`src/rtl/ebi_tx_vc_sched.sv`:
```
// +----------------------------------------------------------------------------+
// | ebi_tx_vc_sched : credit-based round-robin VC scheduler and frame sequencer |
// | Revision 1.0                                                               |
// +----------------------------------------------------------------------------+
`default_nettype none

module ebi_tx_vc_sched #(
    parameter int CHANNEL_NUM       = 4,
    parameter int CHANNEL_NUM_WIDTH = 2,
    parameter int MAX_MESSAGE_WIDTH = 8,
    parameter logic [CHANNEL_NUM-1:0][MAX_MESSAGE_WIDTH-1:0] CHANNEL_LENGTH_LIST =
        {CHANNEL_NUM{MAX_MESSAGE_WIDTH'(8)}},
    parameter int CREDIT_INIT       = 2,
    parameter int CREDIT_WIDTH      = 3
) (
    input  logic                         bus_clk,
    input  logic                         rst,
    input  logic [CHANNEL_NUM-1:0]       ch_req_i,
    output logic [CHANNEL_NUM-1:0]       ch_pop_o,
    input  logic                         credit_ret_valid_i,
    input  logic [CHANNEL_NUM_WIDTH-1:0] credit_ret_vc_i,
    output logic [1:0]                   phase_o,
    output logic [CHANNEL_NUM_WIDTH-1:0] tx_vc_o,
    output logic [MAX_MESSAGE_WIDTH-1:0] bit_idx_o,
    output logic [CHANNEL_NUM-1:0]       credit_avail_o,
    output logic                         credit_err_o
);

    typedef enum logic [1:0] {
        IDLE  = 2'd0,
        START = 2'd1,
        VCID  = 2'd2,
        DATA  = 2'd3
    } state_t;

    state_t                         state_q, state_d;
    logic [CHANNEL_NUM_WIDTH-1:0]   tx_vc_q, tx_vc_d;
    logic [CHANNEL_NUM_WIDTH-1:0]   rr_ptr_q, rr_ptr_d;
    logic [MAX_MESSAGE_WIDTH-1:0]   bit_idx_q, bit_idx_d;
    logic                           err_q, err_d;

    logic [CHANNEL_NUM-1:0]         w_eligible;
    logic [CHANNEL_NUM-1:0]         w_ovf;
    logic                           w_grant_valid;
    logic [CHANNEL_NUM_WIDTH-1:0]   w_grant_idx;
    logic [CHANNEL_NUM_WIDTH-1:0]   w_idx;
    logic                           w_found;

    assign w_eligible = ch_req_i & credit_avail_o;

    // Rotating priority: first eligible channel at or after rr_ptr_q.
    always_comb begin
        w_found     = 1'b0;
        w_grant_idx = '0;
        w_idx       = '0;
        for (int k = 0; k < CHANNEL_NUM; k++) begin
            w_idx = CHANNEL_NUM_WIDTH'((int'(rr_ptr_q) + k) % CHANNEL_NUM);
            if (!w_found && w_eligible[w_idx]) begin
                w_found     = 1'b1;
                w_grant_idx = w_idx;
            end
        end
    end

    always_comb begin
        state_d       = state_q;
        tx_vc_d       = tx_vc_q;
        rr_ptr_d      = rr_ptr_q;
        bit_idx_d     = bit_idx_q;
        w_grant_valid = 1'b0;
        ch_pop_o      = '0;
        case (state_q)
            IDLE: begin
                if (w_found) begin
                    w_grant_valid = 1'b1;
                    tx_vc_d       = w_grant_idx;
                    bit_idx_d     = '0;
                    state_d       = START;
                end
            end
            START: begin
                bit_idx_d = MAX_MESSAGE_WIDTH'(CHANNEL_NUM_WIDTH - 1);
                state_d   = VCID;
            end
            VCID: begin
                if (bit_idx_q == '0) begin
                    state_d = DATA;
                end else begin
                    bit_idx_d = bit_idx_q - MAX_MESSAGE_WIDTH'(1);
                end
            end
            DATA: begin
                if (bit_idx_q == CHANNEL_LENGTH_LIST[tx_vc_q] - MAX_MESSAGE_WIDTH'(1)) begin
                    ch_pop_o[tx_vc_q] = 1'b1;
                    rr_ptr_d  = (tx_vc_q == CHANNEL_NUM_WIDTH'(CHANNEL_NUM - 1)) ?
                                '0 : tx_vc_q + CHANNEL_NUM_WIDTH'(1);
                    bit_idx_d = '0;
                    state_d   = IDLE;
                end else begin
                    bit_idx_d = bit_idx_q + MAX_MESSAGE_WIDTH'(1);
                end
            end
            default: state_d = IDLE;
        endcase
    end

    always_ff @(posedge bus_clk) begin
        if (rst) begin
            state_q   <= IDLE;
            tx_vc_q   <= '0;
            rr_ptr_q  <= '0;
            bit_idx_q <= '0;
            err_q     <= 1'b0;
        end else begin
            state_q   <= state_d;
            tx_vc_q   <= tx_vc_d;
            rr_ptr_q  <= rr_ptr_d;
            bit_idx_q <= bit_idx_d;
            err_q     <= err_d;
        end
    end

    assign err_d = err_q | (|w_ovf);

    for (genvar gi = 0; gi < CHANNEL_NUM; gi++) begin : g_credit
        logic [CREDIT_WIDTH-1:0] credit_q, credit_d;
        logic                    grant_w, ret_w;

        assign grant_w   = w_grant_valid && (w_grant_idx == CHANNEL_NUM_WIDTH'(gi));
        assign ret_w     = credit_ret_valid_i && (credit_ret_vc_i == CHANNEL_NUM_WIDTH'(gi));
        // A simultaneous grant cancels the return, so it can never overflow.
        assign w_ovf[gi] = ret_w && !grant_w && (credit_q == CREDIT_WIDTH'(CREDIT_INIT));

        always_comb begin
            credit_d = credit_q;
            if (grant_w && !ret_w) begin
                credit_d = credit_q - CREDIT_WIDTH'(1);
            end else if (ret_w && !grant_w && !w_ovf[gi]) begin
                credit_d = credit_q + CREDIT_WIDTH'(1);
            end
        end

        always_ff @(posedge bus_clk) begin
            if (rst) begin
                credit_q <= CREDIT_WIDTH'(CREDIT_INIT);
            end else begin
                credit_q <= credit_d;
            end
        end

        assign credit_avail_o[gi] = |credit_q;
    end

    assign phase_o      = state_q;
    assign tx_vc_o      = tx_vc_q;
    assign bit_idx_o    = bit_idx_q;
    assign credit_err_o = err_q;

endmodule

`default_nettype wire

```
`config.mk`:
```
export PLATFORM = asap7
export DESIGN_NAME = ebi_tx_vc_sched
export DESIGN_NICKNAME = d
export VERILOG_FILES = /design/src/rtl/ebi_tx_vc_sched.sv
export SDC_FILE = /design/constraint.sdc
export NUM_CORES = 1
export LEC_CHECK = 0
export BUFFER_PORTS_ARGS = -buffer_cell BUFx2_ASAP7_75t_R
export CAP_MARGIN = 20
export CORE_ASPECT_RATIO = 1.2
export CORE_UTILIZATION = 45
export CORNER = TC
export CTS_CLUSTER_DIAMETER = 50
export CTS_CLUSTER_SIZE = 16
export DETAILED_ROUTE_END_ITERATION = 6
export PLACE_DENSITY = 0.69
export SLEW_MARGIN = 20
export SYNTH_ARGS = -nofsm -noshare
export SYNTH_HDL_FRONTEND = slang
export SYNTH_SLANG_ARGS = --single-unit
```
`constraint.sdc`:
```
# times in ps, capacitances in fF
create_clock -name bus_clk -period 360 [get_ports bus_clk]
set_clock_uncertainty 20 [all_clocks]
set_input_delay 18 -clock bus_clk [delete_from_list [all_inputs] [get_ports bus_clk]]
set_output_delay 18 -clock bus_clk [all_outputs]
set_load 1 [all_outputs]
```
# Yosys cells after proc, flatten, opt, wreduce, memory -nomap -nowiden
# Cells that the tools add are included.
[classes]
add_sub_neg = 15
order_cmp = 6
n_bitwise = 2
reduce_logical = 60
n_mux = 41
n_eq_ne = 19
[op_table]
columns = ["cell", "n"]
rows = [
  ["two-way mux 8 bit", 4],
  ["case mux 8 bit (4 select lines)", 1],
  ["logical AND 1 bit", 28],
  ["two-way mux 3 bit", 8],
  ["binary-select mux 8 bit (select 2 bit)", 1],
  ["two-way mux 2 bit", 8],
  ["subtractor 8 x 1 -> 8 bit, second input constant", 2],
  ["zero test 1 bit", 15],
  ["< comparator 2 x 3 -> 1 bit, second input constant", 5],
  ["== test 2 bit, second input constant", 7],
  ["adder 3 x 1 -> 3 bit, second input constant", 4],
  ["== test 3 x 2 -> 1 bit, second input constant", 4],
  ["OR reduction 3 bit", 4],
  ["subtractor 3 x 1 -> 3 bit, second input constant", 4],
  ["two-way mux 1 bit", 11],
  ["adder 8 x 1 -> 8 bit, second input constant", 1],
  ["binary-select mux 1 bit (select 2 bit)", 4],
  ["== test 8 bit", 1],
  ["zero test 8 bit", 1],
  ["two-way mux 4 bit", 2],
  ["inequality test 2 bit, second input constant", 4],
  ["case mux 2 bit (4 select lines)", 1],
  ["nonzero test 2 bit", 4],
  ["== test 2 x 1 -> 1 bit, second input constant", 3],
  ["10 further kinds", 16],
]
[word_totals]
word_cells = 152
out_inout_bits = 21
reg_bits = 27

# Depth between registers and ports, before layout
# Gate-level depths: netlist (run 1).
[depth]
ltp_word = 24
depth_mapped = 9

# Least setup slack after synthesis (run 1)
# No wires, ideal clock.
[synth_path]
path_kind = "reg-to-reg"
startpoint = "register g_credit[0].credit_q[1]"
endpoint = "register err_q (netlist: credit_err_o)"
setup_ps = 18.0
stages_incl_launch_ff = 8
t_arrival_ps = 317.2
path_buffers = 0
required_time_ps = 322.0
path_slack_ps = 4.8
period_less_slack_ps = 355.2
cell_sequence = "DFFHQNx1 > NAND3x2 > AO32x1 > AOI211x1 > OA211x2 > OR5x1 > OAI21x1 > OA21x2"
[synth_via]
elab_chain_len = 22
word_cells_on_any_way = 49
classes_between = "eq/ne: 4; mux: 18; bitwise: 2; reduce/logical: 25"
[synth_rtl]
columns = ["item", "line_no", "source"]
rows = [
  ["from (decl)", "126", "logic [CREDIT_WIDTH-1:0] credit_q, credit_d;"],
  ["from (signal assigned)", "145", "credit_q <= CREDIT_WIDTH'(CREDIT_INIT);"],
  ["from (signal assigned)", "147", "credit_q <= credit_d;"],
  ["OR reduction 3 bit (*)", "151", "assign credit_avail_o[gi] = |credit_q;"],
  ["via credit_avail_o[0]", "25", "output logic [CHANNEL_NUM-1:0] credit_avail_o,"],
  ["AND 4 bit (*)", "49", "assign w_eligible = ch_req_i & credit_avail_o;"],
  ["binary-select mux 1 bit (select 2 bit)", "58", "if (!w_found && w_eligible[w_idx]) begin"],
  ["two-way mux 1 bit (implied by the code)", "58", ""],
  ["two-way mux 1 bit", "58", ""],
  ["zero test 1 bit", "58", ""],
  ["logical AND 1 bit", "58", ""],
  ["(+6 left out)", "-", ""],
  ["two-way mux 1 bit", "58", ""],
  ["two-way mux 1 bit", "74", "if (w_found) begin"],
  ["two-way mux 1 bit", "72", "case (state_q)"],
  ["logical AND 1 bit", "129", "assign grant_w = w_grant_valid && (w_grant_idx == CHANNEL_NUM_WIDTH'(gi));"],
  ["zero test 1 bit", "132", "assign w_ovf[gi] = ret_w && !grant_w && (credit_q == CREDIT_WIDTH'(CREDIT_INIT));"],
  ["logical AND 1 bit (2 in a row)", "132", ""],
  ["OR reduction 4 bit (*)", "123", "assign err_d = err_q | (|w_ovf);"],
  ["bitwise OR 1 bit (*)", "123", ""],
  ["to (signal assigned)", "119", "err_q <= err_d;"],
  ["to (decl)", "40", "logic err_q, err_d;"],
]
# Mark *: on every way through the listed nets, which the timed path passes. The rest lies on a longest branch. The select of a mux whose other input is x is not followed.
# A chain may end at the register's enable or synchronous reset.

# Worst setup path after layout (run 1)
[layout_path]
startpoint = "register g_credit[0].credit_q[2]"
endpoint = "register g_credit[1].credit_q[2]"
[layout_via]
elab_chain_len = 23
word_cells_on_any_way = 36
classes_between = "eq/ne: 1; mux: 19; bitwise: 1; reduce/logical: 15"
[layout_rtl]
columns = ["item", "line_no", "source"]
rows = [
  ["OR reduction 3 bit (*)", "151", ""],
  ["AND 4 bit (*)", "49", ""],
  ["binary-select mux 1 bit (select 2 bit)", "58", ""],
  ["two-way mux 1 bit (implied by the code)", "58", ""],
  ["two-way mux 1 bit", "58", ""],
  ["zero test 1 bit", "58", ""],
  ["logical AND 1 bit", "58", ""],
  ["two-way mux 1 bit", "58", ""],
  ["(+7 left out)", "-", ""],
  ["two-way mux 1 bit", "72", ""],
  ["logical AND 1 bit (*)", "129", ""],
  ["zero test 1 bit", "132, 138", ""],
  ["logical AND 1 bit", "132, 138", ""],
  ["logical AND 1 bit", "132", ""],
  ["zero test 1 bit", "138", "end else if (ret_w && !grant_w && !w_ovf[gi]) begin"],
  ["logical AND 1 bit", "138", ""],
  ["nonzero test 2 bit (no line)", "-", ""],
  ["to (signal assigned)", "145", ""],
  ["to (signal assigned)", "147", ""],
  ["to (decl)", "126", ""],
]
# Every way passes the cells marked *; elsewhere a longest branch is shown, timed or not. The select of a mux whose other input is x is not followed.

==> results of run 1 <==
-- cell usage in the layout (no fill, tap or decap), types with 3 or more instances in the layout --
cell type  Yosys  routed
NAND3x2        4       4
NOR2x1         8       8
OA211x2        8       8
INVx1         32      32
AOI21x1       10      10
OR3x1         19      19
DFFHQNx1      27      27
OR4x1          8       8
BUFx3          1      18
BUFx2          6      35
AO21x1        20      20
OR2x2          3       3
AND4x1         6       6
NAND2x1       13      13
XNOR2x2        8       8
AOI22x1        3       3
OA21x2         9       9
AO32x1         5       5
AND2x2        18      18
OAI21x1        6       6
AND3x1        30      30
-- flip-flops by register name, summed over array words and instances, names as in the netlist --
name / count
bit_idx_o: 8
phase_o: 2
g_credit.credit_q: 12
rr_ptr_q: 2
tx_vc_o: 2
credit_err_o: 1
-- worst max-delay path, cell delays in order, from the launching register on --
cell and delay, ps:
DFFHQNx1 78, NAND3x2 19, BUFx3 26, AND3x1 21, AO221x2 40, OR4x1 49
AO32x1 37, XNOR2x2 29, AND2x2 19
-- worst max path at each step --
| stage | from | endpoint | depth (start not counted) |
|---|---|---|---|
| floorplan | g_credit[0].credit_q[1] | credit_err_o | 7 |
| global placement | g_credit[0].credit_q[2] | g_credit[0].credit_q[1] | 8 |
| detailed placement | g_credit[0].credit_q[2] | credit_err_o | 7 |
| CTS | rr_ptr_q[1] | credit_err_o | 7 |
| global route | g_credit[0].credit_q[2] | credit_err_o | 7 |
| finish | g_credit[0].credit_q[2] | g_credit[1].credit_q[2] | 8 |
-- cell families (layout without fill, tap and decap cells) --
family / count (synthesis) / after routing / share of synthesized area
DFF: 27 / 27 / 0.2546
buffers and inverters: 41 / 86 / 0.07544
AOI/OAI and AO/OA: 69 / 69 / 0.2527
xor gates and xnor gates: 9 / 9 / 0.04668
and+or+nand+nor: 116 / 116 / 0.3706
-- area by class of cell --
class                   count  area [µm²]
inverters                  32       1.400
repair buffers             50       3.907
well taps                  66       1.925
flip-flops and latches     27       7.873
clock buffers               4      0.6561
fillers                   379       30.40
multi-input cells         194       20.72
-- routing by layer --
layer	GRT usage	vias up
M1	-	1026
M2	0.1553	1333
M4	0.01859	20
M3	0.1595	135
M6	0	0
M5	0.02042	0
M7	0	-
-- power groups by stage --
stage          logic [W]  clock network, W  registers (W)
2_1_floorplan   0.000157                 0       0.000130
3_3_place_gp    0.000189                 0       0.000131
3_5_place_dp    0.000189                 0       0.000131
4_1_cts         0.000190         0.0000674       0.000126
5_1_grt         0.000199         0.0000694       0.000128
6_report        0.000190         0.0000663       0.000126
-- what timing repair did --
action                                  4_1_cts  5_1_grt
hold buffers                                  3        0
setup buffers                                 0        1
endpoints found under the setup margin        0        2
endpoints found under the hold margin         9        0
-- stage by stage --
step | instances | total power (W)
detailed placement | 365 | 0.0003197
global placement | 365 | 0.0003195
CTS | 372 | 0.0003840
global route | 373 | 0.0003963
floorplan | 262 | 0.0002875
finish | 373 | 0.0003830
==> flow_summary.toml, run 1 <==
[global_route]
track_usage = 0.07350
grt_pass1_vias = 2338
grt_max_degree = 20
grt_pass1_wl_mm = 1.017
grt_remaining_overflow = 0

[synthesis]
ys_seq_elements = 27
synth.area.top_cells = "DFFHQNx1 (25%), AND3x1 (8.5%), AO21x1 (5.7%)"
synth_commonest_cells = "INVx1 (32), AND3x1 (30), DFFHQNx1 (27)"
postSynthCellCount = 262
async_flop_share = 0
syn-num-nets = 271
synthDominantCellAreaShare = 0.2546
yosysMostFrequentCell = "INVx1"
synth_top_area_cell = "DFFHQNx1"
syn_area_um2 = 30.92
ys_seq_area_frac = 0.2546
synth.distinct_cells = 35
yosysWarnings = 1
syn_area_per_cell_um2 = 0.1180
ys_dominant_reg_cell = "DFFHQNx1"

[worst_hold_path]
min_to = "g_credit[1].credit_q[1]"
hold_depth = 4
hp-start = "rst"
worstHoldPathType = "in2reg"

[route]
route.m3.wl_um = 323
vias_per_cell = 6.740
post_drt_wl_per_cell_um = 1.657
wl_m4_um = 49
routed_wl_um = 618
ant_nets = 0
firstDrtPassIters = 2
drc = 0
drt_iter0_drc = 66
highest_layer = "M5"
wl_m2_um = 228
vias = 2514

[power]
p_switching_w = 0.0001414
peakVddDrop_mv = 2.753
p_comb_frac = 0.497
seqPwrFrac = 0.330
p_clk_frac = 0.173
switching_share = 0.3693
p_per_area_nw_per_um2 = 10500
p_leak_nw = 33.78
p_int_w = 0.0002415

[clock_tree]
worstSkewPairLatency_ps = 55
root_buffer = "BUFx2"
cts_buffer_depth = 2
cts_inserted_buffers = 3
path_clk_slew_ps = 49
htree_levels = 1
clock_sinks = 27
ctsResizeCount = 0
cts_tree = "built"

[sta]
fin_ws_ps = 12.18
min_period_ps = 347.8
hold_viol = 0
finalSetupViolCount = 0
max_freq_ghz = 2.875
fin_setup_tns_ps = 0
whs_ps = 1.356
period_share = 0.9662
relSlewSlack = 0.8087
tightest_slew_ps = 61.21
rsz0062_at_grt = "false"
report.final.slew_viol_count = 0

[floorplan]
dieArea_um2 = 106.0
die_w_um = 9.567
die_h_um = 11.08
num_rows = 33
start_util = 0.4624
core_um2 = 66.88
top_level_ports = 30

[worst_setup_path]
cp.arrival_ps = 374
reg2regPathDepth = 8
r2r_setup_slack_ps = 12
critical_path_required_ps = 386
r2r-start = "g_credit[0].credit_q[2]"
path_class = "reg2reg"
cp-end-kind = "register"
startpoint_type = "register"
crit_fanout = 4
rr_endpoint = "g_credit[1].credit_q[2]"

[run]
drv_cap = 0

[layout]
syn_to_final_growth_pct = 17.96
drive_gt1_frac = 0.3583
diodes = 0
final_core_util = 0.5455
post-route-cell-area_um2 = 36.48
final_nets = 317

[placement]
dpl-instance-area_um2 = 35.52
dp_hpwl_um = 488.6
portBuffers = 29
place_congestion = 0.5866
pre_cts_slack_ps = 14.42

[run_status]
status = "finished, final reports clean"
(Power assumes the default switching activity.)
==> run 2: changes to the inputs <==
--- a/config.mk
+++ b/config.mk
@@ -7,14 +7,16 @@
 export LEC_CHECK = 0
 export BUFFER_PORTS_ARGS = -buffer_cell BUFx2_ASAP7_75t_R
 export CAP_MARGIN = 20
+export CELL_PAD_IN_SITES_DETAIL_PLACEMENT = 1
+export CELL_PAD_IN_SITES_GLOBAL_PLACEMENT = 1
 export CORE_ASPECT_RATIO = 1.2
-export CORE_UTILIZATION = 45
+export CORE_UTILIZATION = 41
 export CORNER = TC
 export CTS_CLUSTER_DIAMETER = 50
 export CTS_CLUSTER_SIZE = 16
 export DETAILED_ROUTE_END_ITERATION = 6
-export PLACE_DENSITY = 0.69
-export SLEW_MARGIN = 20
+export PLACE_DENSITY_LB_ADDON = 0.1
+export SLEW_MARGIN = 10
 export SYNTH_ARGS = -nofsm -noshare
 export SYNTH_HDL_FRONTEND = slang
 export SYNTH_SLANG_ARGS = --single-unit
==> run 2 against run 1 <==
Against the previous run: flip-flop and latch count unchanged; largest power group unchanged; power is 6.4% lower; sequential power about the same; global-route usage increased by 0.27 points; critical endpoint is now g_credit[0].credit_q[1].
==> flow_summary.toml, run 2 (synthesized netlist as in run 1, its figures left out) <==
[run_status]
status = "finished, final reports clean"

[clock_tree]
ctsResizeCount = 0
worstSkewPairLatency_ps = 53
clock_sinks = 27
cts_buffer_depth = 2
path_clk_slew_ps = 49
root_buffer = "BUFx2"
cts_inserted_buffers = 3
cts_setup_buffers = 0
cts_tree = "built"
htree_levels = 1

[power]
p_per_area_nw_per_um2 = 9959
power_w = 0.0003585
p_comb_frac = 0.540
switching_share = 0.3955
peakVddDrop_mv = 1.994
p_switching_w = 0.0001418
p_leak_nw = 32.69
p_int_w = 0.0002167
p_clk_frac = 0.109
seqPwrFrac = 0.351

[route]
wl_m2_um = 291
highest_layer = "M5"
drc = 0
post_drt_wl_per_cell_um = 1.903
vias = 2576
vias_per_cell = 6.906
firstDrtPassIters = 2
ant_nets = 0
route.m3.wl_um = 363
wl_m4_um = 37
routed_wl_um = 710
drt_iter0_drc = 60

[worst_setup_path]
path_class = "reg2reg"
r2r-start = "rr_ptr_q[1]"
cp-end-kind = "register"
critical_path_required_ps = 394
crit_start = "rr_ptr_q[1]"
cp.arrival_ps = 386
startpoint_type = "register"
crit_fanout = 6

[floorplan]
start_util = 0.4273
core_um2 = 72.38
die_h_um = 11.51
top_level_ports = 30
die_w_um = 9.928
num_rows = 34
dieArea_um2 = 114.3

[layout]
fillerInstances = 537
drive_gt1_frac = 0.3541
layout_commonest_cell = "BUFx2"
top_register = "g_credit.credit_q"
largest_reg_flops = 12
final_nets = 315
diodes = 0
syn_to_final_growth_pct = 16.41
multi_input_area_um2 = 20.72
register_area_um2 = 7.873
final_cell_mix = "BUFx2 (36), INVx1 (32), AND3x1 (30), DFFHQNx1 (27), AO21x1 (20)"

[sta]
hold_viol = 0
fin_setup_tns_ps = 0
tightest_slew_ps = 57.62
report.final.slew_viol_count = 0
relSlewSlack = 0.8199
min_period_ps = 351.6
max_freq_ghz = 2.844
finalSetupViolCount = 0
rsz0062_at_grt = "false"
period_share = 0.9767

[placement]
portBuffers = 29
place_congestion = 0.5525
dp_hpwl_um = 562.3

[global_route]
grt_remaining_overflow = 0
grt_max_degree = 20
grt_pass1_vias = 2480
grt_pass1_wl_mm = 1.150
track_usage = 0.07620

[run]
drv_cap = 0

[worst_hold_path]
worstHoldPathType = "in2reg"
hp-start = "rst"
[run 2: changes by cell type in the layout (fill, tap and decap cells not counted)]
cell	delta
BUFx2	+1
BUFx24	-1
BUFx3	-2
[run 2: layer usage]
metal	vias up	global-route usage
M5	0	0.01812
M6	0	0
M4	21	0.01744
M1	1023	-
M3	79	0.1660
M7	-	0
M2	1453	0.1649
[run 2: stage by stage]
step / util / worst slack, ps / area [µm²] / hold WS [ps] / std cells
5_1_grt: 0.4974 / 3.439 / 36.00 / 5.918 / 373
6_report: 0.4974 / 8.382 / 36.00 / 6.939 / 373
3_3_place_gp: 0.4903 / 16.33 / 35.49 / 40.19 / 366
4_1_cts: 0.4974 / 12.15 / 36.00 / 4.089 / 373
2_1_floorplan: - / 4.805 / 30.92 / 25.42 / 262
3_5_place_dp: 0.4903 / 16.21 / 35.49 / 41.01 / 366
[run 2: path summary, 6_finish.rpt]
kind,endpoint,slack (ps),depth (start not counted)
worst max-delay path,g_credit[0].credit_q[1],8,7
worst min-delay path,g_credit[3].credit_q[1],7,4
worst max register to register,g_credit[0].credit_q[1],8,7
worst min register to register,bit_idx_o[7],49,1
[run 2: final cells by class]
| class | count | share of cell area |
|---|---|---|
| timing repair buffer | 48 | 0.1037 |
| inverter | 32 | 0.03888 |
| tap | 68 | 0.05508 |
| sequential | 27 | 0.2187 |
| clock buffer | 4 | 0.008100 |
| multi-input combinational | 194 | 0.5755 |
[run 2: worst max-delay path, cell delays in order, from the launching register on]
cell      delay [ps]
DFFHQNx1          77
AND3x1            31
AO32x1            38
AO211x2           32
OA211x2           51
OR5x1             49
AND3x1            17
OA211x2           34
[run 2: power by group through the flow]
| stage | combinational [W] | sequential (W) | clock (W) |
|---|---|---|---|
| floorplan | 0.000157 | 0.000130 | 0 |
| global placement | 0.000192 | 0.000130 | 0 |
| detailed placement | 0.000193 | 0.000130 | 0 |
| CTS | 0.000194 | 0.000126 | 0.0000410 |
| global route | 0.000203 | 0.000127 | 0.0000425 |
| finish | 0.000194 | 0.000126 | 0.0000390 |
[run 2: what timing repair did]
item / in CTS / in global routing
hold endpoints to repair: 9 / 0
setup endpoints to repair: 0 / 0
hold buffers: 3 / 0
==> run 3: changes to the inputs <==
--- a/config.mk
+++ b/config.mk
@@ -5,12 +5,13 @@
 export SDC_FILE = /design/constraint.sdc
 export NUM_CORES = 1
 export LEC_CHECK = 0
+export ABC_AREA = 1
 export BUFFER_PORTS_ARGS = -buffer_cell BUFx2_ASAP7_75t_R
 export CAP_MARGIN = 20
 export CELL_PAD_IN_SITES_DETAIL_PLACEMENT = 1
 export CELL_PAD_IN_SITES_GLOBAL_PLACEMENT = 1
 export CORE_ASPECT_RATIO = 1.2
-export CORE_UTILIZATION = 41
+export CORE_UTILIZATION = 42
 export CORNER = TC
 export CTS_CLUSTER_DIAMETER = 50
 export CTS_CLUSTER_SIZE = 16
==> run 3 against run 2 <==
Against the previous run: cell count grew 31%; the flow now finishes with violations (setup timing); combinational power grew 110%; flip-flop and latch count is the same; sequential power grew 25%; fmax shrank 11%; die area grew 14%.
==> flow_summary.toml, run 3 <==
[run_status]
status = "complete, but fails checks"
violations = "setup timing"

[clock_tree]
clock_sinks = 27
path_clk_slew_ps = 48
htree_levels = 1
cts_inserted_buffers = 3
cts_buffer_depth = 2
root_buffer = "BUFx2"
cts_tree = "built"
worstSkewPairLatency_ps = 53

[synthesis]
synth_top_area_cell = "DFFHQNx1"
postSynthCellCount = 322
yosysWarnings = 1
syn_area_um2 = 37.09
yosysMostFrequentCell = "INVx1"
synth.distinct_cells = 32
synth.area.top_cells = "DFFHQNx1 (21%), OAI21x1 (9.1%), NOR2x1 (8.0%)"
ys_dominant_reg_cell = "DFFHQNx1"
synth_commonest_cells = "INVx1 (49), NOR2x1 (34), NAND2x1 (33)"
ys_seq_area_frac = 0.2123
synthDominantCellAreaShare = 0.2123
async_flop_share = 0
ys_seq_elements = 27
syn-num-nets = 331
syn_area_per_cell_um2 = 0.1152

[route]
post_drt_wl_per_cell_um = 1.649
drt_iter0_drc = 14
ant_nets = 0
routed_wl_um = 803
vias_per_cell = 5.918
vias = 2882
drc = 0
firstDrtPassIters = 3

[worst_setup_path]
critPathTopFamily = "buffers and inverters"
crit_fanout = 5
cpMaxStageDelayCell = "DFFHQNx1"
cp-end-kind = "register"
critical_path_required_ps = 382
crit_cells = 15
reg2regPathDepth = 15
cp.arrival_ps = 415
path_class = "reg2reg"
cp_num_buf_inv = 5
cp_cell_sequence = "BUFx6f > XOR2x2 > INVx2 > OAI21x1 > NAND2x1 > BUFx6f > OAI21x1 > INVx1 > OAI21x1 > BUFx6f > NOR3x2 > NAND2x2 > NAND2x2 > XOR2x2 > NOR2x2"
cp_slowest_stage_delay_ps = 61
startpoint_type = "register"

[layout]
diodes = 0
post-route-cell-area_um2 = 47.92
top_register = "g_credit.credit_q"
final_nets = 423
final_cell_mix = "BUFx3 (53), INVx1 (46), BUFx2 (36), NOR2x1 (34), OAI21x1 (29)"
final_core_util = 0.5623
fillerInstances = 672
largest_reg_flops = 12
drive_gt1_frac = 0.4431
layout_commonest_cell = "BUFx3"
syn_to_final_growth_pct = 29.20

[sta]
min_period_ps = 392.9
fin_ws_ps = -32.91
report.final.slew_viol_count = 0
max_freq_ghz = 2.545
finalSetupViolCount = 13
tightest_slew_ps = 64.81
rsz0062_at_grt = "true"
hold_viol = 0
period_share = 1.091
relSlewSlack = 0.7975
fin_setup_tns_ps = -373.9

[power]
p_per_area_nw_per_um2 = 12790
power_w = 0.0006132
p_leak_nw = 47.72
peakVddDrop_mv = 2.348

[floorplan]
num_rows = 37
top_level_ports = 30
dieArea_um2 = 130.0
die_w_um = 10.58
core_um2 = 85.23
start_util = 0.4352
die_h_um = 12.29

[placement]
pre_cts_slack_ps = -40.52
portBuffers = 29
dpl-instance-area_um2 = 45.29
place_congestion = 0.5565
dp_hpwl_um = 684.1

[global_route]
grt_pass1_vias = 2920
grt_pass1_wl_mm = 1.308
track_usage = 0.07812
grt_max_degree = 15
grt_remaining_overflow = 0

[worst_hold_path]
hold_depth = 5
worstHoldPathType = "in2reg"

[run]
drv_cap = 0
run 3: layer usage:
metal	global-route usage	up-vias	routed length, µm
M2	0.1540	1582	299
M3	0.1877	59	460
M5	0.01775	0	16
M7	0	-	0
M1	-	1223	-
M4	0.01223	18	26
M6	0	0	0
run 3: kinds of logic (layout without fill, tap and decap cells):
family                 Yosys count  in the layout  share of synthesized area
flip-flops                      27             27                     0.2123
buffers and inverters           62            153                    0.09277
AO/OA/AOI/OAI                   88             88                     0.2677
XOR/XNOR                         8              8                    0.03459
AND/OR/NAND/NOR                137            137                     0.3927
run 3: cell type report:
cell class                 count  area [µm²]  share of cell area
tap                           74       2.158             0.04503
clock buffer                   4      0.2916            0.006085
sequential                    27       7.902              0.1649
inverter                      55       2.697             0.05628
multi-input combinational    233       26.51              0.5531
timing repair buffer          94       8.369              0.1746
run 3: worst paths after layout:
path | start | end | slack (ps)
hold / removal | credit_ret_vc_i[0] | g_credit[1].credit_q[1] | 0.9
setup / recovery | rr_ptr_q[0] | g_credit[2].credit_q[0] | -33
setup reg to reg | rr_ptr_q[0] | g_credit[2].credit_q[0] | -33
hold reg to reg | credit_err_o | credit_err_o | 44
run 3: worst min-delay path: cells and delay by family:
kind / cells / cell delay [ps]
simple gates: 3 / 51
compound gates: 1 / 9
buf+inv: 1 / 17
run 3: where the power goes:
| part | switching (W) | internal [W] | total (W) |
|---|---|---|---|
| clock network | 0.0000279 | 0.0000114 | 0.0000393 |
| logic | 0.000216 | 0.000200 | 0.000417 |
| registers | 0.0000272 | 0.000130 | 0.000157 |
| total | 0.000272 | 0.000342 | 0.000613 |
run 3: timing repair:
action,4_1_cts,5_1_grt
endpoints found under the setup margin,15,24
pin swaps,25,22
setup buffers,10,5
hold buffers,3,0
hold endpoints to repair,8,0
resized for setup,10,9
run 3: stage by stage:
| step | cells | hold WS (ps) |
|---|---|---|
| floorplan | 322 | 27.93 |
| global placement | 467 | 36.23 |
| detailed placement | 467 | 36.55 |
| CTS | 484 | 1.134 |
| global route | 487 | 0.9432 |
| finish | 487 | 0.9368 |
